<file path="config.mk">
export PLATFORM = ihp-sg13g2
export DESIGN_NAME = dmem_arbiter_flat
export DESIGN_NICKNAME = d
export VERILOG_FILES = /design/src/rtl/dmem_arb_pkg.sv /design/src/rtl/dmem_arbiter_if.sv /design/src/rtl/rr_arb2.sv /design/src/rtl/dmem_arbiter.sv /design/src/flat_wrapper.sv
export SDC_FILE = /design/constraint.sdc
export NUM_CORES = 1
export LEC_CHECK = 0
export ABC_CLOCK_PERIOD_IN_PS = 2400
export BUFFER_PORTS_ARGS = -buffer_cell sg13g2_buf_2
export CAP_MARGIN = 20
export CORE_ASPECT_RATIO = 0.8
export CORE_MARGIN = 24
export CORE_UTILIZATION = 35
export CTS_BUF_LIST = sg13g2_buf_4
export CTS_CLUSTER_DIAMETER = 150
export DETAILED_ROUTE_END_ITERATION = 8
export PLACE_DENSITY = 0.89
export SLEW_MARGIN = 10
export SYNTH_ARGS = -nofsm -noshare
export SYNTH_HDL_FRONTEND = slang
export SYNTH_HIERARCHICAL = 1
export SYNTH_SLANG_ARGS = --single-unit
</file>
<file path="constraint.sdc">
create_clock -name clk -period 2.4 [get_ports clk]
set_input_delay 0 -clock clk [delete_from_list [all_inputs] [get_ports clk]]
set_output_delay 0 -clock clk [all_outputs]
set_load 0.02 [all_outputs]
</file>
<file path="src/rtl/dmem_arb_pkg.sv">
// Shared types for the data-memory arbiter: port ids, arbiter states, read-return tag.
package dmem_arb_pkg;

  typedef enum logic {
    PORT_CPU = 1'b0,
    PORT_LDR = 1'b1
  } port_id_t;

  typedef enum logic {
    ARB_OPEN   = 1'b0,
    ARB_LOCKED = 1'b1
  } arb_state_t;

  typedef struct packed {
    logic     valid;
    port_id_t port;
  } rd_tag_t;

endpackage

</file>
<file path="src/rtl/dmem_arbiter_if.sv">
// Bundle of both requester ports plus the data_mem side of the arbiter.
interface dmem_arbiter_if #(
  parameter int ADDR_W = 32,
  parameter int DATA_W = 32
);
  logic              m0_req;
  logic              m0_we;
  logic [ADDR_W-1:0] m0_addr;
  logic [DATA_W-1:0] m0_wdata;
  logic              m0_gnt;
  logic              m0_rvalid;
  logic [DATA_W-1:0] m0_rdata;

  logic              m1_req;
  logic              m1_we;
  logic [ADDR_W-1:0] m1_addr;
  logic [DATA_W-1:0] m1_wdata;
  logic              m1_lock;
  logic              m1_gnt;
  logic              m1_rvalid;
  logic [DATA_W-1:0] m1_rdata;

  logic              mem_en;
  logic              mem_we;
  logic [ADDR_W-1:0] mem_addr;
  logic [DATA_W-1:0] mem_din;
  logic [DATA_W-1:0] mem_dout;

  // Requesters and the memory, seen from outside the arbiter.
  modport master (
    output m0_req, m0_we, m0_addr, m0_wdata,
    output m1_req, m1_we, m1_addr, m1_wdata, m1_lock,
    output mem_dout,
    input  m0_gnt, m0_rvalid, m0_rdata,
    input  m1_gnt, m1_rvalid, m1_rdata,
    input  mem_en, mem_we, mem_addr, mem_din
  );

  modport slave (
    input  m0_req, m0_we, m0_addr, m0_wdata,
    input  m1_req, m1_we, m1_addr, m1_wdata, m1_lock,
    input  mem_dout,
    output m0_gnt, m0_rvalid, m0_rdata,
    output m1_gnt, m1_rvalid, m1_rdata,
    output mem_en, mem_we, mem_addr, mem_din
  );
endinterface

</file>
<file path="src/rtl/rr_arb2.sv">
// Two-input round-robin picker: on a tie the port that did not win last time wins.
// Latency: purely combinational.
// Backpressure: none; a non-requesting port is never granted.
module rr_arb2
  import dmem_arb_pkg::*;
(
  input  logic [1:0] req,
  input  port_id_t   last_winner,
  output logic [1:0] gnt,
  output port_id_t   winner
);

  always_comb begin
    gnt    = 2'b00;
    winner = last_winner;
    if (req == 2'b11) begin
      winner = (last_winner == PORT_CPU) ? PORT_LDR : PORT_CPU;
      gnt    = (winner == PORT_LDR) ? 2'b10 : 2'b01;
    end else if (req[0]) begin
      winner = PORT_CPU;
      gnt    = 2'b01;
    end else if (req[1]) begin
      winner = PORT_LDR;
      gnt    = 2'b10;
    end
  end

endmodule

</file>
<file path="src/rtl/dmem_arbiter.sv">
// Shares single-ported data_mem between CPU LSU (port 0) and loader/debug (port 1), with port-1 burst lock.
// Latency: grant and mem issue combinational from req; read data returns one cycle after grant.
// Backpressure: a request is held until its gnt; port 1 locks for at most LOCK_MAX grants while port 0 waits.
module dmem_arbiter
  import dmem_arb_pkg::*;
#(
  parameter int ADDR_W   = 32,
  parameter int DATA_W   = 32,
  parameter int LOCK_MAX = 16
) (
  input logic           clk,
  input logic           rst_n,
  dmem_arbiter_if.slave bus
);

  localparam int CNT_W = $clog2(LOCK_MAX + 1);
  localparam logic [CNT_W-1:0] CNT_MAX = CNT_W'(LOCK_MAX);

  arb_state_t        state, state_nxt;
  logic [CNT_W-1:0]  lock_cnt, lock_cnt_nxt;
  port_id_t          last_winner, rr_winner, winner;
  logic [1:0]        rr_gnt, gnt;
  rd_tag_t           rtag;
  logic              issue_en, issue_we;
  logic [ADDR_W-1:0] win_addr;
  logic [DATA_W-1:0] win_wdata;

  rr_arb2 u_rr (
    .req         ({bus.m1_req, bus.m0_req}),
    .last_winner (last_winner),
    .gnt         (rr_gnt),
    .winner      (rr_winner)
  );

  always_comb begin
    gnt          = rr_gnt;
    state_nxt    = state;
    lock_cnt_nxt = lock_cnt;
    case (state)
      ARB_OPEN: begin
        if (rr_gnt[1] && bus.m1_lock) begin
          state_nxt    = ARB_LOCKED;
          lock_cnt_nxt = CNT_W'(1);
        end
      end
      ARB_LOCKED: begin
        if (bus.m1_req && bus.m1_lock) begin
          // Past LOCK_MAX port 1 keeps going only while port 0 is idle; the count saturates.
          if ((lock_cnt < CNT_MAX) || !bus.m0_req) begin
            gnt = 2'b10;
            if (lock_cnt < CNT_MAX) lock_cnt_nxt = lock_cnt + CNT_W'(1);
          end else begin
            gnt          = 2'b01;
            state_nxt    = ARB_OPEN;
            lock_cnt_nxt = '0;
          end
        end else begin
          // Lock released or port 1 idle: plain round-robin decides this cycle.
          state_nxt    = ARB_OPEN;
          lock_cnt_nxt = '0;
        end
      end
      default: begin
        state_nxt    = ARB_OPEN;
        lock_cnt_nxt = '0;
      end
    endcase
  end

  always_comb begin
    winner    = gnt[1] ? PORT_LDR : (gnt[0] ? PORT_CPU : rr_winner);
    issue_en  = |gnt;
    issue_we  = 1'b0;
    win_addr  = bus.m0_addr;
    win_wdata = bus.m0_wdata;
    if (gnt[1]) begin
      issue_we  = bus.m1_we;
      win_addr  = bus.m1_addr;
      win_wdata = bus.m1_wdata;
    end else if (gnt[0]) begin
      issue_we  = bus.m0_we;
    end
  end

  always_ff @(posedge clk or negedge rst_n) begin
    if (!rst_n) begin
      state       <= ARB_OPEN;
      lock_cnt    <= '0;
      last_winner <= PORT_LDR;
      rtag        <= '{valid: 1'b0, port: PORT_CPU};
    end else begin
      state    <= state_nxt;
      lock_cnt <= lock_cnt_nxt;
      if (issue_en) last_winner <= winner;
      rtag <= '{valid: issue_en && !issue_we, port: winner};
    end
  end

  assign bus.m0_gnt    = gnt[0];
  assign bus.m1_gnt    = gnt[1];
  assign bus.mem_en    = issue_en;
  assign bus.mem_we    = issue_we;
  assign bus.mem_addr  = win_addr;
  assign bus.mem_din   = win_wdata;

  assign bus.m0_rvalid = rtag.valid && (rtag.port == PORT_CPU);
  assign bus.m1_rvalid = rtag.valid && (rtag.port == PORT_LDR);
  assign bus.m0_rdata  = bus.m0_rvalid ? bus.mem_dout : '0;
  assign bus.m1_rdata  = bus.m1_rvalid ? bus.mem_dout : '0;

endmodule

</file>
<file path="src/flat_wrapper.sv">
// flat-port wrapper written by rule: the top's interface ports become plain ports
module dmem_arbiter_flat import dmem_arb_pkg::*;
#(
  parameter int ADDR_W   = 32,
  parameter int DATA_W   = 32,
  parameter int LOCK_MAX = 16
)
  (clk, rst_n, bus_m0_req, bus_m0_we, bus_m0_addr, bus_m0_wdata, bus_m1_req, bus_m1_we, bus_m1_addr, bus_m1_wdata, bus_m1_lock, bus_mem_dout, bus_m0_gnt, bus_m0_rvalid, bus_m0_rdata, bus_m1_gnt, bus_m1_rvalid, bus_m1_rdata, bus_mem_en, bus_mem_we, bus_mem_addr, bus_mem_din);
  dmem_arbiter_if #(.ADDR_W(ADDR_W), .DATA_W(DATA_W)) bus_i ();
  input logic clk;
  input logic rst_n;
  input wire logic [$bits(bus_i.m0_req)-1:0] bus_m0_req;
  input wire logic [$bits(bus_i.m0_we)-1:0] bus_m0_we;
  input wire logic [$bits(bus_i.m0_addr)-1:0] bus_m0_addr;
  input wire logic [$bits(bus_i.m0_wdata)-1:0] bus_m0_wdata;
  input wire logic [$bits(bus_i.m1_req)-1:0] bus_m1_req;
  input wire logic [$bits(bus_i.m1_we)-1:0] bus_m1_we;
  input wire logic [$bits(bus_i.m1_addr)-1:0] bus_m1_addr;
  input wire logic [$bits(bus_i.m1_wdata)-1:0] bus_m1_wdata;
  input wire logic [$bits(bus_i.m1_lock)-1:0] bus_m1_lock;
  input wire logic [$bits(bus_i.mem_dout)-1:0] bus_mem_dout;
  output wire logic [$bits(bus_i.m0_gnt)-1:0] bus_m0_gnt;
  output wire logic [$bits(bus_i.m0_rvalid)-1:0] bus_m0_rvalid;
  output wire logic [$bits(bus_i.m0_rdata)-1:0] bus_m0_rdata;
  output wire logic [$bits(bus_i.m1_gnt)-1:0] bus_m1_gnt;
  output wire logic [$bits(bus_i.m1_rvalid)-1:0] bus_m1_rvalid;
  output wire logic [$bits(bus_i.m1_rdata)-1:0] bus_m1_rdata;
  output wire logic [$bits(bus_i.mem_en)-1:0] bus_mem_en;
  output wire logic [$bits(bus_i.mem_we)-1:0] bus_mem_we;
  output wire logic [$bits(bus_i.mem_addr)-1:0] bus_mem_addr;
  output wire logic [$bits(bus_i.mem_din)-1:0] bus_mem_din;
  assign bus_i.m0_req = bus_m0_req;
  assign bus_i.m0_we = bus_m0_we;
  assign bus_i.m0_addr = bus_m0_addr;
  assign bus_i.m0_wdata = bus_m0_wdata;
  assign bus_i.m1_req = bus_m1_req;
  assign bus_i.m1_we = bus_m1_we;
  assign bus_i.m1_addr = bus_m1_addr;
  assign bus_i.m1_wdata = bus_m1_wdata;
  assign bus_i.m1_lock = bus_m1_lock;
  assign bus_i.mem_dout = bus_mem_dout;
  assign bus_m0_gnt = bus_i.m0_gnt;
  assign bus_m0_rvalid = bus_i.m0_rvalid;
  assign bus_m0_rdata = bus_i.m0_rdata;
  assign bus_m1_gnt = bus_i.m1_gnt;
  assign bus_m1_rvalid = bus_i.m1_rvalid;
  assign bus_m1_rdata = bus_i.m1_rdata;
  assign bus_mem_en = bus_i.mem_en;
  assign bus_mem_we = bus_i.mem_we;
  assign bus_mem_addr = bus_i.mem_addr;
  assign bus_mem_din = bus_i.mem_din;
  dmem_arbiter #(.ADDR_W(ADDR_W), .DATA_W(DATA_W), .LOCK_MAX(LOCK_MAX)) u_core (.clk(clk), .rst_n(rst_n), .bus(bus_i));
endmodule
</file>
<file path="ihp-sg13g2_excerpts/config.mk">
# From ihp-sg13g2/config.mk (excerpt)
# The design's config.mk overrides what is set with ?=.
export DONT_USE_CELLS += \
sg13g2_lgcp_1 \
sg13g2_sighold \
sg13g2_slgcp_1 \
sg13g2_dfrbp_2
export IO_PLACER_V ?= Metal2
export IO_PLACER_H ?= Metal3
export MIN_ROUTING_LAYER    ?= Metal2
export MAX_ROUTING_LAYER    ?= Metal5
</file>
<file path="ihp-sg13g2_excerpts/tech.lef">
# From ihp-sg13g2/lef/sg13g2_tech.lef (excerpt)
LAYER Metal1
  TYPE ROUTING ;
  DIRECTION HORIZONTAL ;
  PITCH 0.42 ;
  WIDTH 0.16 ;
END Metal1
LAYER Metal2
  TYPE ROUTING ;
  DIRECTION VERTICAL ;
  PITCH 0.48 ;
  WIDTH 0.20 ;
END Metal2
LAYER Metal3
  TYPE ROUTING ;
  DIRECTION HORIZONTAL ;
  PITCH 0.42 ;
  WIDTH 0.20 ;
END Metal3
LAYER Metal4
  TYPE ROUTING ;
  DIRECTION VERTICAL ;
  PITCH 0.48 ;
  WIDTH 0.20 ;
END Metal4
LAYER Metal5
  TYPE ROUTING ;
  DIRECTION HORIZONTAL ;
  PITCH 0.42 ;
  WIDTH 0.20 ;
END Metal5
# From ihp-sg13g2/lef/sg13g2_stdcell.lef (excerpt)
SITE CoreSite
  CLASS CORE ;
  SIZE 0.48 BY 3.78 ;
END CoreSite
</file>
<file path="ihp-sg13g2_excerpts/setRC.tcl">
# From ihp-sg13g2/setRC.tcl (excerpt)
# Resistance in kohm and capacitance in pF, per um of wire. Final timing uses extracted values instead.
set_layer_rc -layer Metal2 -resistance 2.53519E-03 -capacitance 1.69121E-04
set_layer_rc -layer Metal3 -resistance 1.54329E-03 -capacitance 1.82832E-04
set_layer_rc -layer Metal4 -resistance 6.31424E-04 -capacitance 1.66454E-04
set_layer_rc -layer Metal5 -resistance 6.84051E-04 -capacitance 8.57431E-05
set_wire_rc -signal -resistance 2.07259E-03 -capacitance 1.73072E-04
set_wire_rc -clock -resistance 2.48603E-03 -capacitance 1.44812E-04
</file>
<file path="ihp-sg13g2_excerpts/cells.lib">
/* An excerpt, not the whole library; the values are those that the flow read. Cells: for some kinds
   of gate, the type with the most total area after synthesis (run 1). It also covers part of the
   worst setup path after synthesis (run 1). Some of that path's arcs have their delay table, in
   full. Other cells, attributes and tables are omitted. */
/* ihp-sg13g2/lib/sg13g2_stdcell_typ_1p20V_25C.lib */
library (sg13g2_stdcell_typ_1p20V_25C) {
  delay_model : table_lookup;
  capacitive_load_unit (1,pf);
  leakage_power_unit : "1pW";
  time_unit : "1ns";
  voltage_unit : "1V";
  input_threshold_pct_fall : 50;
  input_threshold_pct_rise : 50;
  nom_temperature : 25;
  nom_voltage : 1.2;
  output_threshold_pct_fall : 50;
  output_threshold_pct_rise : 50;
  slew_lower_threshold_pct_fall : 20;
  slew_lower_threshold_pct_rise : 20;
  slew_upper_threshold_pct_fall : 80;
  slew_upper_threshold_pct_rise : 80;
  operating_conditions (sg13g2_stdcell_typ_1p20V_25C) {
    process : 1;
    temperature : 25;
    voltage : 1.2;
  }
  lu_table_template (TIMING_DELAY_7x7ds1) {
    variable_1 : input_net_transition;
    variable_2 : total_output_net_capacitance;
  }
  cell (sg13g2_a21oi_1) {
    area : 9.072;
    cell_leakage_power : 114.477;
    pin (Y) {
      direction : "output";
      function : "!((A1*A2)+B1)";
    }
    pin (A1) {
      direction : "input";
      capacitance : 0.00301392;
    }
    pin (A2) {
      direction : "input";
      capacitance : 0.00304949;
    }
    pin (B1) {
      direction : "input";
      capacitance : 0.00287829;
    }
  }
  cell (sg13g2_and2_1) {
    area : 9.072;
    cell_leakage_power : 137.61;
    pin (X) {
      direction : "output";
      function : "(A*B)";
    }
    pin (A) {
      direction : "input";
      capacitance : 0.00254256;
    }
    pin (B) {
      direction : "input";
      capacitance : 0.00253612;
    }
  }
  cell (sg13g2_and3_1) {
    area : 12.7008;
    pin (X) {
      direction : "output";
      function : "(A*B*C)";
      timing () {
        related_pin : "B";
        timing_sense : positive_unate;
        timing_type : combinational;
        cell_rise (TIMING_DELAY_7x7ds1) {
          index_1 ("0.0186, 0.0966, 0.174, 0.3294, 0.6408, 1.263, 2.5074");
          index_2 ("0.001, 0.0234, 0.039, 0.0648, 0.108, 0.18, 0.3");
          values ( \
            "0.0991048, 0.174572, 0.218677, 0.290269, 0.409874, 0.608918, 0.940411", \
            "0.129781, 0.205969, 0.250111, 0.321909, 0.441341, 0.640349, 0.971786", \
            "0.152556, 0.230409, 0.27465, 0.346648, 0.466386, 0.665333, 0.997062", \
            "0.186527, 0.267492, 0.311633, 0.383739, 0.503387, 0.701837, 1.03332", \
            "0.234867, 0.322889, 0.367178, 0.438386, 0.558913, 0.758174, 1.09012", \
            "0.300565, 0.402416, 0.448567, 0.520572, 0.640538, 0.838875, 1.17102", \
            "0.391261, 0.51569, 0.567002, 0.641074, 0.761564, 0.960369, 1.2917" \
          );
        }
      }
    }
    pin (A) {
      direction : "input";
      capacitance : 0.00253572;
    }
    pin (B) {
      direction : "input";
      capacitance : 0.00251441;
    }
    pin (C) {
      direction : "input";
      capacitance : 0.00252248;
    }
  }
  cell (sg13g2_buf_16) {
    area : 45.36;
    cell_leakage_power : 1385.39;
    pin (X) {
      direction : "output";
      function : "A";
    }
    pin (A) {
      direction : "input";
      capacitance : 0.0170499;
    }
  }
  cell (sg13g2_buf_8) {
    area : 23.5872;
    pin (X) {
      direction : "output";
      function : "A";
      timing () {
        related_pin : "A";
        timing_sense : positive_unate;
        timing_type : combinational;
        cell_fall (TIMING_DELAY_7x7ds1) {
          index_1 ("0.0186, 0.0966, 0.174, 0.3294, 0.6408, 1.263, 2.5074");
          index_2 ("0.001, 0.1872, 0.312, 0.5184, 0.864, 1.44, 2.4");
          values ( \
            "0.0630408, 0.128584, 0.164302, 0.222447, 0.319423, 0.480942, 0.749679", \
            "0.100198, 0.166951, 0.202729, 0.260967, 0.357986, 0.519298, 0.787991", \
            "0.124937, 0.193854, 0.229647, 0.287936, 0.384826, 0.546217, 0.814808", \
            "0.160674, 0.234479, 0.270332, 0.328381, 0.425315, 0.58644, 0.855168", \
            "0.209615, 0.292884, 0.329405, 0.386781, 0.483137, 0.643491, 0.912004", \
            "0.270826, 0.368124, 0.405768, 0.465241, 0.5607, 0.720198, 0.98756", \
            "0.347584, 0.465706, 0.509064, 0.569767, 0.666411, 0.82741, 1.09411" \
          );
        }
      }
    }
    pin (A) {
      direction : "input";
      capacitance : 0.00856578;
    }
  }
  cell (sg13g2_dfrbpq_1) {
    area : 48.9888;
    cell_leakage_power : 510.516;
    pin (Q) {
      direction : "output";
      function : "IQ";
    }
    pin (CLK) {
      direction : "input";
      capacitance : 0.00276968;
    }
    pin (D) {
      direction : "input";
      capacitance : 0.00141962;
    }
    pin (RESET_B) {
      direction : "input";
      capacitance : 0.00508666;
    }
    ff (IQ,IQN) {
      clear : "RESET_B'";
      clocked_on : "CLK";
      next_state : "D";
    }
  }
  cell (sg13g2_mux2_1) {
    area : 18.144;
    cell_leakage_power : 246.339;
    pin (X) {
      direction : "output";
      function : "(!S*A0)+(S*A1)";
    }
    pin (A0) {
      direction : "input";
      capacitance : 0.00278055;
    }
    pin (A1) {
      direction : "input";
      capacitance : 0.00288461;
    }
    pin (S) {
      direction : "input";
      capacitance : 0.00505031;
    }
  }
  cell (sg13g2_nand2b_1) {
    area : 9.072;
    pin (Y) {
      direction : "output";
      function : "!(!A_N*B)";
      timing () {
        related_pin : "B";
        timing_sense : negative_unate;
        timing_type : combinational;
        cell_rise (TIMING_DELAY_7x7ds1) {
          index_1 ("0.0186, 0.0966, 0.174, 0.3294, 0.6408, 1.263, 2.5074");
          index_2 ("0.001, 0.0234, 0.039, 0.0648, 0.108, 0.18, 0.3");
          values ( \
            "0.0261567, 0.0904872, 0.133911, 0.205497, 0.325273, 0.524883, 0.85685", \
            "0.0523392, 0.133828, 0.178331, 0.250164, 0.369948, 0.569893, 0.901993", \
            "0.0661732, 0.168479, 0.217948, 0.292339, 0.412477, 0.611799, 0.94405", \
            "0.0846568, 0.222798, 0.284512, 0.370442, 0.498059, 0.700032, 1.03219", \
            "0.107456, 0.302077, 0.38495, 0.496777, 0.649932, 0.870633, 1.21111", \
            "0.133244, 0.404969, 0.52356, 0.674861, 0.878904, 1.1514, 1.53669", \
            "0.157814, 0.532113, 0.700797, 0.920418, 1.20266, 1.57268, 2.06406" \
          );
        }
      }
    }
    pin (A_N) {
      direction : "input";
      capacitance : 0.00224218;
    }
    pin (B) {
      direction : "input";
      capacitance : 0.00302537;
    }
  }
}
</file>
**After elaboration in Yosys (flattened, before gate mapping)**

Index checks and enable logic that the tools add are counted.

- Register bits: 9
- Logic and storage cells: 50
- Output and inout bits: 134
- Input port bits: 167

- $add $sub $neg: 1
- Reduce and logical (&&, ||, !) cells: 10
- Equal/unequal tests: 3
- Bitwise gates (word level): 2
- Magnitude comparators: 1
- Mux-type cells: 28

Operators by type and width:

| operator | number |
|---|---|
| 32-bit two-way mux | 4 |
| 5-bit two-way mux | 4 |
| 2-bit two-way mux | 7 |
| 1-bit two-way mux | 11 |
| 5-bit case mux with 2 select lines | 1 |
| 5-bit by 1-bit adder with 5-bit output, second input constant | 1 |
| 1-bit logical AND | 5 |
| 5-bit < comparator, second input constant | 1 |
| 4-bit inequality test, second input constant | 1 |
| 2-bit == test, second input constant | 1 |
| 1-bit logical NOT | 2 |
| 2-bit by 1-bit inequality test with 1-bit output, second input constant | 1 |
| 1-bit NOT | 2 |
| 1-bit case mux with 2 select lines | 1 |
| 2-bit AND reduction | 1 |
| 2-bit OR reduction | 1 |
| 1-bit logical OR | 1 |

**Depth between registers and ports, before layout**

Gate-level depths: netlist (run 1).

- Depth in word-level cells: 9
- Mapped depth: 8
- Gate-level depth less buffers: 5

**Modules after synthesis**

The synthesis (run 1) kept the hierarchy.

Modules (own cells, without submodules):

| module | sequential area each (µm²) | cells an instance | area an instance (µm²) | times used |
|---|---|---|---|---|
| dmem_arbiter | 440.9 | 207 | 3,028.2 | 1 |
| rr_arb2 | 0.0 | 6 | 47.2 | 1 |

**Least setup slack after synthesis (run 1)**

OpenSTA, ideal clock, no wires.

- Path type: register to register
- Start: reg u_core.state
- End: reg u_core/rtag[1] (netlist bit)
- Stages on the path, launching flop included: 9
- Library setup time: 0.121 ns
- Arrival time: 0.943 ns
- Buffers on the path: 4
- Data required time: 2.279 ns
- Clock period less this slack: 1.064 ns
- Setup slack: 1.336 ns
- Path through: dfrbpq_1 > and3_1 > buf_4 > mux2_2 > buf_8 > buf_16 > buf_16 > nand2b_1 > o21ai_1

- Elaborated cells on any way between the ends: 6
- Those cells by class: 3 x mux; 3 x reduce/logical

RTL lines:

| what | RTL line | RTL |
|---|---|---|
| start: declaration | dmem_arbiter.sv:19 | `arb_state_t state, state_nxt;` |
| start signal: assignment | dmem_arbiter.sv:92 | `state <= state_nxt;` |
| 2-bit two-way mux * | dmem_arbiter.sv:39 | `case (state)` |
| via bus_m1_gnt | flat_wrapper.sv:25 | `output wire logic [$bits(bus_i.m1_gnt)-1:0] bus_m1_gnt;` |
| 1-bit two-way mux | dmem_arbiter.sv:76 | `if (gnt[1]) begin` |
| 1-bit logical NOT | dmem_arbiter.sv:95 | `rtag <= '{valid: issue_en && !issue_we, port: winner};` |
| 1-bit logical AND * | dmem_arbiter.sv:95 |  |
| end signal: assignment | dmem_arbiter.sv:90 | `rtag <= '{valid: 1'b0, port: PORT_CPU};` |
| end signal: assignment | dmem_arbiter.sv:95 |  |
| end: declaration | dmem_arbiter.sv:23 | `rd_tag_t rtag;` |

Mark *: on every way through the listed nets, which the timed path passes. The rest lies on a longest branch.
A chain may end at the register's enable or synchronous reset.

**Final worst setup path (run 1)**

- Start: in bus_m1_lock
- End: out bus_mem_din[1]

- Longest elaborated chain between the ends: 4

Ends and longest elaborated chain:

| what | RTL line | RTL |
|---|---|---|
| start: declaration | flat_wrapper.sv:20 | `input wire logic [$bits(bus_i.m1_lock)-1:0] bus_m1_lock;` |
| 1-bit logical AND | dmem_arbiter.sv:47 | `if (bus.m1_req && bus.m1_lock) begin` |
| 2-bit two-way mux | dmem_arbiter.sv:47 |  |
| 2-bit two-way mux | dmem_arbiter.sv:39 |  |
| 32-bit two-way mux | dmem_arbiter.sv:76 |  |
| end: declaration | flat_wrapper.sv:31 | `output wire logic [$bits(bus_i.mem_din)-1:0] bus_mem_din;` |

Every way passes these cells.

**Cells and area after synthesis (run 1), for the excerpt's cell types**

Instances and area:

| cell type | number | area of all instances (µm²) |
|---|---|---|
| mux2_1 | 57 | 1,034.2 |
| and2_1 | 67 | 607.8 |
| dfrbpq_1 | 9 | 440.9 |
| buf_16 | 4 | 181.4 |
| buf_8 | 4 | 94.3 |
| a21oi_1 | 8 | 72.6 |
| nand2b_1 | 7 | 63.5 |
| and3_1 | 1 | 12.7 |
| other types (15) | 56 | 567.9 |
| total | 213 | 3,075.4 |

**Slew, load and delay along the worst setup path after synthesis (run 1)**

OpenSTA, ideal clock, no wires.

- Path type: register to register
- Clock arrival at the launching flip-flop: 0.0000 ns

Arcs:

| cell type | pins | transitions | input slew (ns) | output load (pF) | arc delay (ns) |
|---|---|---|---|---|---|
| dfrbpq_1 | CLK to Q | rise to rise | 0.0000 | 0.0201 | 0.2028 |
| and3_1 | B to X | rise to rise | 0.0904 | 0.0039 | 0.1371 |
| buf_4 | A to X | rise to rise | 0.0363 | 0.0200 | 0.0959 |
| mux2_2 | S to X | rise to fall | 0.0378 | 0.0084 | 0.1809 |
| buf_8 | A to X | fall to fall | 0.0455 | 0.0420 | 0.0904 |
| buf_16 | A to X | fall to fall | 0.0320 | 0.0853 | 0.0845 |
| buf_16 | A to X | fall to fall | 0.0321 | 0.0608 | 0.0802 |
| nand2b_1 | B to Y | fall to rise | 0.0277 | 0.0033 | 0.0360 |
| o21ai_1 | B1 to Y | rise to fall | 0.0296 | 0.0014 | 0.0354 |

- Arrival time: 0.9432 ns
- Data required time: 2.2790 ns
- Setup slack: 1.3358 ns

==> results of run 1 <==
-- stage by stage --
| stage | area [um2] | utilization (%) | hold WS [ns] | power [mW] | std cells |
|---|---|---|---|---|---|
| final | 5685 | 68.44 | 0.02445 | 0.9055 | 522 |
| after detailed placement | 5587 | 67.26 | 0.1537 | 0.8176 | 515 |
| after global placement | 5587 | 67.26 | 0.1535 | 0.7998 | 515 |
| after floorplan | 3075 | - | 0.07940 | 0.5821 | 213 |
| after CTS | 5685 | 68.44 | 0.01412 | 0.9061 | 522 |
| after global routing | 5685 | 68.44 | 0.02314 | 0.9509 | 522 |
-- kinds of logic (layout without fill, tap and decap cells) --
logic type	Yosys count	after routing	synth area share (%)
AND/OR/NAND/NOR	95	95	27.96
flip-flops	9	9	14.34
AO/OA/AOI/OAI	19	19	6.135
buffers and inverters	25	334	12.74
multiplexers	65	65	38.82
-- synthesized netlist by cell type, types with 6 or more instances --
library cell	count	share of area, %
inv_1	8	1.4
dfrbpq_1	9	14
and2_1	67	20
o21ai_1	6	1.8
nand2_1	6	1.4
mux2_2	8	5.2
mux2_1	57	34
buf_1	8	1.9
a21oi_1	8	2.4
nand2b_1	7	2.1
-- what timing repair did --
item	4_1_cts	5_1_grt
hold endpoints to repair	3	0
setup buffers	0	0
hold buffers	3	0
-- power groups by stage --
stage	Clock, mW	Combinational (mW)	Sequential [mW]
floorplan	0	0.353	0.229
global placement	0	0.570	0.230
detailed placement	0	0.587	0.231
CTS	0.0855	0.592	0.229
global route	0.0922	0.629	0.230
finish	0.0837	0.593	0.229
-- final cells by class --
cell class | count | area share, %
inverter | 8 | 0.7660
clock buffer | 3 | 0.7660
timing repair buffer | 322 | 51.16
sequential | 9 | 7.756
multi-input combinational | 179 | 39.45
clock inverter | 1 | 0.09575
-- critical path, stage by stage --
cell	delay [ns]
dlygate4sd3_1	0.35
buf_2	0.10
and3_1	0.20
mux2_2	0.17
buf_1	0.20
buf_1	0.26
mux2_2	0.24
buf_2	0.11
-- flip-flops by register name, summed over array words and instances, names as in the netlist --
register	count
u_core/lock_cnt	5
u_core/rtag	2
u_core/last_winner	1
u_core/state	1
-- metal layers --
| metal | GRT usage (%) | part of all wire, % | up-vias |
|---|---|---|---|
| Metal4 | 0.5387 | 3.0 | 0 |
| Metal3 | 15.15 | 35 | 69 |
| Metal2 | 33.11 | 62 | 1286 |
| Metal1 | - | - | 1340 |
| Metal5 | 0 | 0 | - |
-- how the worst min path moves through the flow --
stage                                     to        start  slack, ns
finish              u_core/rtag[1]$_DFF_PN0_    bus_m1_we       0.02
global route        u_core/rtag[1]$_DFF_PN0_    bus_m1_we       0.02
CTS                 u_core/rtag[1]$_DFF_PN0_    bus_m1_we       0.01
detailed placement  u_core/rtag[1]$_DFF_PN0_    bus_m0_we       0.15
global placement    u_core/rtag[1]$_DFF_PN0_    bus_m0_we       0.15
floorplan             u_core/state$_DFF_PN0_  bus_m1_lock       0.08
==> summary.md, run 1 <==
| Metric | Value |
|---|---|
| Clock power share | under 10% |
| Syn Area/Cell | 14.44 um2 |
| RSZ-0062 raised after global routing | no |
| Total CTS buffers | 3 |
| Main synth FF type | dfrbpq_1 |
| Clock-pin slew on the worst setup and hold paths | roughly 0.04 ns |
| Worst path arrival time | about 1.6 ns |
| Core box area | between 8000 and 9000 um2 |
| FF-to-FF setup slack | about 1.3 ns |
| Period minus WS final | 1.636 ns |
| R2R depth | 5 |
| DRT Pass-1 Iters | 4 |
| Vias | 2695 |
| # IOs | 301 |
| Worst vdd ir | 1.303 mV |
| Crit path from | bus_m1_lock |
| Fill cells | 456 |
| # diodes | 0 |
| Outcome | complete, no violations |
| PortBufs | 300 |
| Drc violations | 0 |
| CP startpoint kind | input pin |
| Commonest non-fill, non-tap cells in the layout | 300 x buf_2, 67 x and2_1, 57 x mux2_1, 19 x buf_1 |
| Initial detailed-routing violation count | approximately 150 |
| Tap Count | 0 |
| Most common cell after layout, fill and taps aside | buf_2 |
| Reg power frac | 25.3% |
| Row count | 21 |
| Critical path class | in2out |
| CP Max Fanout | 8 |
| Synth Instances | about 210 |
| Setup crit end | bus_mem_din[1] |
| Antenna-violating nets left | 0 |
| # nets final | 690 |
| Synth-to-layout area growth | 84.84% |
| DR WL Metal3 | about 6500 um |
| Leak Pwr | 206.9 nW |
| Sequential area share after synthesis | 14.34% |
| Setup ws final | between 0.7 and 0.8 ns |
| Period utilization | between 60% and 70% |
| Vias in the first global route | roughly 2700 |
| Synthesis Warnings | 5 |
| Final hold violations | 0 |
| Skew final | between 0.006 and 0.007 ns |
| PostCTS Resize Cnt | 0 |
| Area taken by multi-input logic gates | ~2200 um2 |
| Worst skew pair latency | between 0.15 and 0.2 ns |
| CTS tree | built |
| Root Driver | buf_4 |
| Worst Hold Class | in2reg |
| Starting Density | 37.02% |
| Vias per std cell | between 5 and 6 |
| Die X | 152.8 um |
| Logic pwr share | roughly 66% |
| Max-Cap Viols | 0 |
| Clock sink count | 9 |
| Die H | around 130 um |
| Actual slew at the worst max-slew pin | about 0.25 ns |
| CP endpoint kind | output pin |
| Setup TNS | 0 ns |
| Global route overflow | 0 |
| Worst r2r src | u_core/state$_DFF_PN0_ |
| Longest Clk Path Bufs | 2 |
| Antenna violations before repair | 0 |
| Distinct cells, synth | 23 |
| Max-fanout violation count | 0 |
| DR WL Metal4 | ~550 um |
| Reg area | ~440 um2 |
| Slew margin rel. | about 90% |
| Layout cell share with drive strength beyond 1 | roughly three fifths |
| Synth Cell Area | 3075 um2 |
| Reg2reg end | u_core/rtag[1]$_DFF_PN0_ |
| DRT Wirelength | between 15000 and 20000 um |
| Max Clk Rate | around 610 MHz |
| Syn nets | 380 |
| Placement Setup Slack | approximately 1.0 ns |
| Pwr per Cell Area | around 160 nW/um2 |
| Largest net degree at the start of global routing | 9 |
| Final Wtd Congestion | around 0.66 |
| Total global-route track usage | around an eighth |
| Routed len/inst | 35.52 um |
| HPWL after detailed placement | 17090 um |
| Yosys reg bits | 9 |
| Int Pwr | 0.5610 mW |
| Post-route Metal2 wirelength | 11460 um |
| CTS H-tree depth | 1 |
| Pins over their slew limit | 0 |
| Final setup violation count | 0 |
| Die area | between 20000 and 25000 um2 |
| First-pass GRT wire length | 24530 um |
| Critical Path RT | between 2 and 2.5 ns |
| Psw | between 0.3 and 0.4 mW |
| Hold path depth | 3 |
| Switching share of power | a little under two fifths |
(Power assumes the default switching activity.)
==> run 2, diff against run 1 <==
--- a/config.mk
+++ b/config.mk
@@ -5,16 +5,17 @@
 export SDC_FILE = /design/constraint.sdc
 export NUM_CORES = 1
 export LEC_CHECK = 0
-export ABC_CLOCK_PERIOD_IN_PS = 2400
+export ABC_AREA = 1
+export ABC_CLOCK_PERIOD_IN_PS = 1300
 export BUFFER_PORTS_ARGS = -buffer_cell sg13g2_buf_2
 export CAP_MARGIN = 20
 export CORE_ASPECT_RATIO = 0.8
 export CORE_MARGIN = 24
-export CORE_UTILIZATION = 35
+export CORE_UTILIZATION = 31
 export CTS_BUF_LIST = sg13g2_buf_4
 export CTS_CLUSTER_DIAMETER = 150
 export DETAILED_ROUTE_END_ITERATION = 8
-export PLACE_DENSITY = 0.89
+export PLACE_DENSITY = 0.79
 export SLEW_MARGIN = 10
 export SYNTH_ARGS = -nofsm -noshare
 export SYNTH_HDL_FRONTEND = slang
==> constraint.sdc (replaced) <==
create_clock -name clk -period 1.3 [get_ports clk]
set_input_delay 0 -clock clk [delete_from_list [all_inputs] [get_ports clk]]
set_output_delay 0 -clock clk [all_outputs]
set_load 0.02 [all_outputs]
==> run 2 against run 1 <==
  * Non-clock buffer count grew 17
  * Global-route usage decreased by 1.3 points
  * Sequential cell count is the same
  * Register-to-register slack worse by 1.0 ns
  * Highest routed layer is now Metal5
  * Wire length grew 2.3%
  * Largest power group unchanged
  * First-iteration DRC count up 66%
  * Synthesized cell count grew 84%
  * Setup slack worse by 0.65 ns
  * Area after synthesis is 10% higher
  * Critical path type is now reg2out
  * Count of clock-buffer cells in the layout stayed put
  * Power grew 110%
  * Combinational power rose by 120%
==> summary.md, run 2 <==
| Metric | Value |
|---|---|
| Critical path class | reg2out |
| DRT Wirelength | 18960 um (+2.3%) |
| Pins over their slew limit | 0 (unchanged) |
| Die area | 23330 um2 (+16%) |
| Leak Pwr | 313.5 nW (+52%) |
| Drc violations | 0 (unchanged) |
| CP Max Fanout | 6 (-2) |
| Worst skew pair latency | 0.17 ns (about the same) |
| CP endpoint kind | output pin |
| Total CTS buffers | 3 (unchanged) |
| Pwr per Cell Area | 304.5 nW/um2 (+91%) |
| Distinct cells, synth | 20 (-13%) |
| Antenna violations before repair | 0 (unchanged) |
| Die X | 164.9 um (+7.9%) |
| CTS tree | built |
| Core box area | 10580 um2 (+27%) |
| Yosys reg bits | 9 (unchanged) |
| Critical Path RT | 1.30 ns (-1.10 ns) |
| Final setup violation count | 0 (unchanged) |
| Root Driver | buf_4 |
| First-pass GRT wire length | 25870 um (+5.5%) |
| Regs by FF count | u_core/lock_cnt: 5 flops, u_core/rtag: 2 flops |
| Starting Density | 32.01% (-5.0 points) |
| Outcome | complete, no violations |
| DR WL Metal3 | 9439 um (+45%) |
| Placed cell count | 704 (+37%) |
| Final Wtd Congestion | 0.6693 (+1.1%) |
| Max-Cap Viols | 0 (unchanged) |
| Post-route Metal2 wirelength | 8786 um (-23%) |
| Slew margin rel. | 92.37% (+2.3 points) |
| Final hold violations | 0 (unchanged) |
| Global route overflow | 0 (unchanged) |
| Vias | 3379 (+25%) |
| Die H | 141.5 um (+7.3%) |
| Sequential area share after synthesis | 13.02% (-1.3 points) |
| Max-fanout violation count | 0 (unchanged) |
| Placement Setup Slack | 0.1029 ns (-0.8928 ns) |
| Longest Clk Path Bufs | 2 (unchanged) |
| Clock-pin slew on the worst setup and hold paths | 0.04 ns (about the same) |
| Syn nets | 558 (+47%) |
| Count leader, synth | inv_1 |
| Antenna-violating nets left | 0 (unchanged) |
| Period minus WS final | ~1.2 ns |
| Vias in the first global route | 3275 (+23%) |
| Syn Area/Cell | 8.664 um2 (-40%) |
| Vias per std cell | 4.739 (-8.2%) |
| Post-Layout Cell Count | 713 (+37%) |
| Main synth FF type | dfrbpq_1 |
| Synthesis Warnings | 5 (unchanged) |
| Most common cell after layout, fill and taps aside | buf_2 |
| Max Clk Rate | roughly 840 MHz |
| Clock sink count | 9 (unchanged) |
| Synth Cell Area | 3387 um2 (+10%) |
| Cell taking the most area after synthesis | nand2_1 |
| Worst vdd ir | 2.998 mV (+130%) |
| Tap Count | 0 (unchanged) |
| # nets final | 881 (+28%) |
| Top sig layer | Metal5 |
| CTS H-tree depth | 1 (unchanged) |
| DRT Pass-1 Iters | 4 (unchanged) |
| Commonest non-fill, non-tap cells in the layout | 312 x buf_2, 108 x inv_1, 93 x nand2_1, 74 x nor2_1, 64 x o21ai_1 |
| Period utilization | 91.46% |
| Cell chain of the critical path | inv_1 -> a21oi_2 -> nand2_1 -> nand2_2 -> buf_2 -> buf_1 -> nand2_1 -> o21ai_1 -> buf_2 |
| Total global-route track usage | 10.30% (-1.3 points) |
| Total power | 1.876 mW (+110%) |
| Most common library cells after synthesis | 107 x inv_1, 93 x nand2_1, 74 x nor2_1, 64 x o21ai_1 |
| Setup ws final | 0.1110 ns (-0.6527 ns) |
| Initial detailed-routing violation count | 256 (+66%) |
| Delay-heaviest family, CP | buffers and inverters |
| PortBufs | 300 (unchanged) |
| Largest net degree at the start of global routing | 9 (unchanged) |
| Layout cell share with drive strength beyond 1 | 46.14% (-13 points) |
| Routed len/inst | 26.59 um (-25%) |
| Worst Hold Class | in2reg |
| Actual slew at the worst max-slew pin | 0.1914 ns (-0.05774 ns) |
| HPWL after detailed placement | 17570 um (+2.8%) |
| Most flops, register | u_core/lock_cnt |
| Synth Instances | 391 (+84%) |
| Slowest CP cell | dfrbpq_1 |
| Worst path arrival time | 1.19 ns (-0.45 ns) |
| Largest register FFs | 5 (unchanged) |
| Row count | 24 (+14%) |
| Buffer and inverter count on the worst path | 4 (-1) |
| Cts hold-fix bufs | 0 (-3) |
| Skew final | 0.003567 ns (-0.002965 ns) |
| Synth area leaders | nand2_1 20%, inv_1 17%, o21ai_1 17% |
| Yosys top cell area share | 19.93% (-14 points) |
| DR WL Metal4 | 640 um (+16%) |
| # diodes | 0 (unchanged) |
| Worst path max stage delay | 0.19 ns (-0.16 ns) |
| # IOs | 301 (unchanged) |
| CP startpoint kind | register |
| Synth-to-layout area growth | 81.84% |
run 2: repair_timing:
| item | 4_1_cts | 5_1_grt |
|---|---|---|
| pin swaps | 0 | 4 |
| resized for setup | 11 | 10 |
| hold endpoints to repair | 0 | 0 |
| setup endpoints to repair | 50 | 59 |
| setup buffers | 0 | 5 |
run 2: cell type report:
cell class / count / area [um2]
Fill cell: 670 / 4422
Timing Repair Buffer: 339 / 3063
Multi-Input combinational cell: 252 / 2009
Inverter: 109 / 596.9
Sequential cell: 9 / 442.7
Clock buffer: 3 / 43.55
Clock inverter: 1 / 5.443
run 2: where the power goes:
part | internal, mW | total [mW] | switching, mW
Combinational | 0.521 | 1.30 | 0.776
Clock | 0.0871 | 0.159 | 0.0717
Sequential | 0.407 | 0.420 | 0.0129
run 2: per-layer routing:
| metal | up-vias | track usage (%) |
|---|---|---|
| Metal1 | 1783 | - |
| Metal5 | - | 0 |
| Metal2 | 1483 | 23.61 |
| Metal3 | 105 | 18.05 |
| Metal4 | 8 | 0.1172 |
run 2: kinds of logic (layout without fill, tap and decap cells):
group / count (synthesis) / in the layout / synth area share [%]
AO/OA/AOI/OAI: 72 / 72 / 19.39
XOR/XNOR: 1 / 1 / 0.4285
flip-flops: 9 / 9 / 13.02
AND/OR/NAND/NOR: 179 / 179 / 39.31
buffers and inverters: 130 / 452 / 27.85
run 2: final timing paths:
kind	start	endpoint	slack, ns	depth (start not counted)
min in group asynchronous	rst_n	u_core/state$_DFF_PN0_	0.05	1
max in group asynchronous	rst_n	u_core/lock_cnt[1]$_DFFE_PN0P_	1.04	2
hold reg to reg	u_core/lock_cnt[3]$_DFFE_PN0P_	u_core/lock_cnt[3]$_DFFE_PN0P_	0.30	2
setup / recovery	u_core/last_winner$_DFFE_PN1P_	bus_mem_addr[26]	0.11	9
hold / removal	bus_m1_lock	u_core/state$_DFF_PN0_	0.03	3
setup reg to reg	u_core/last_winner$_DFFE_PN1P_	u_core/rtag[1]$_DFF_PN0_	0.30	8
run 2: worst register-to-register path, stage delays in order, from the launching register on:
cell	delay (ns)
dfrbpq_1	0.19
inv_1	0.07
a21oi_2	0.09
nand2_1	0.08
nand2_2	0.07
buf_1	0.16
nand2_1	0.12
nand2_2	0.06
nor2b_1	0.03
run 2: stage by stage:
| step | hold WS, ns | util, % | instance area, um2 | setup TNS, ns |
|---|---|---|---|---|
| 2_1_floorplan | 0.09701 | - | 3387 | 0 |
| 3_3_place_gp | 0.2064 | 56.84 | 6015 | 0 |
| 3_5_place_dp | 0.2126 | 56.84 | 6015 | 0 |
| 4_1_cts | 0.03345 | 57.53 | 6087 | 0 |
| 5_1_grt | 0.05102 | 58.21 | 6160 | -0.007045 |
| 6_report | 0.03366 | 58.21 | 6160 | 0 |
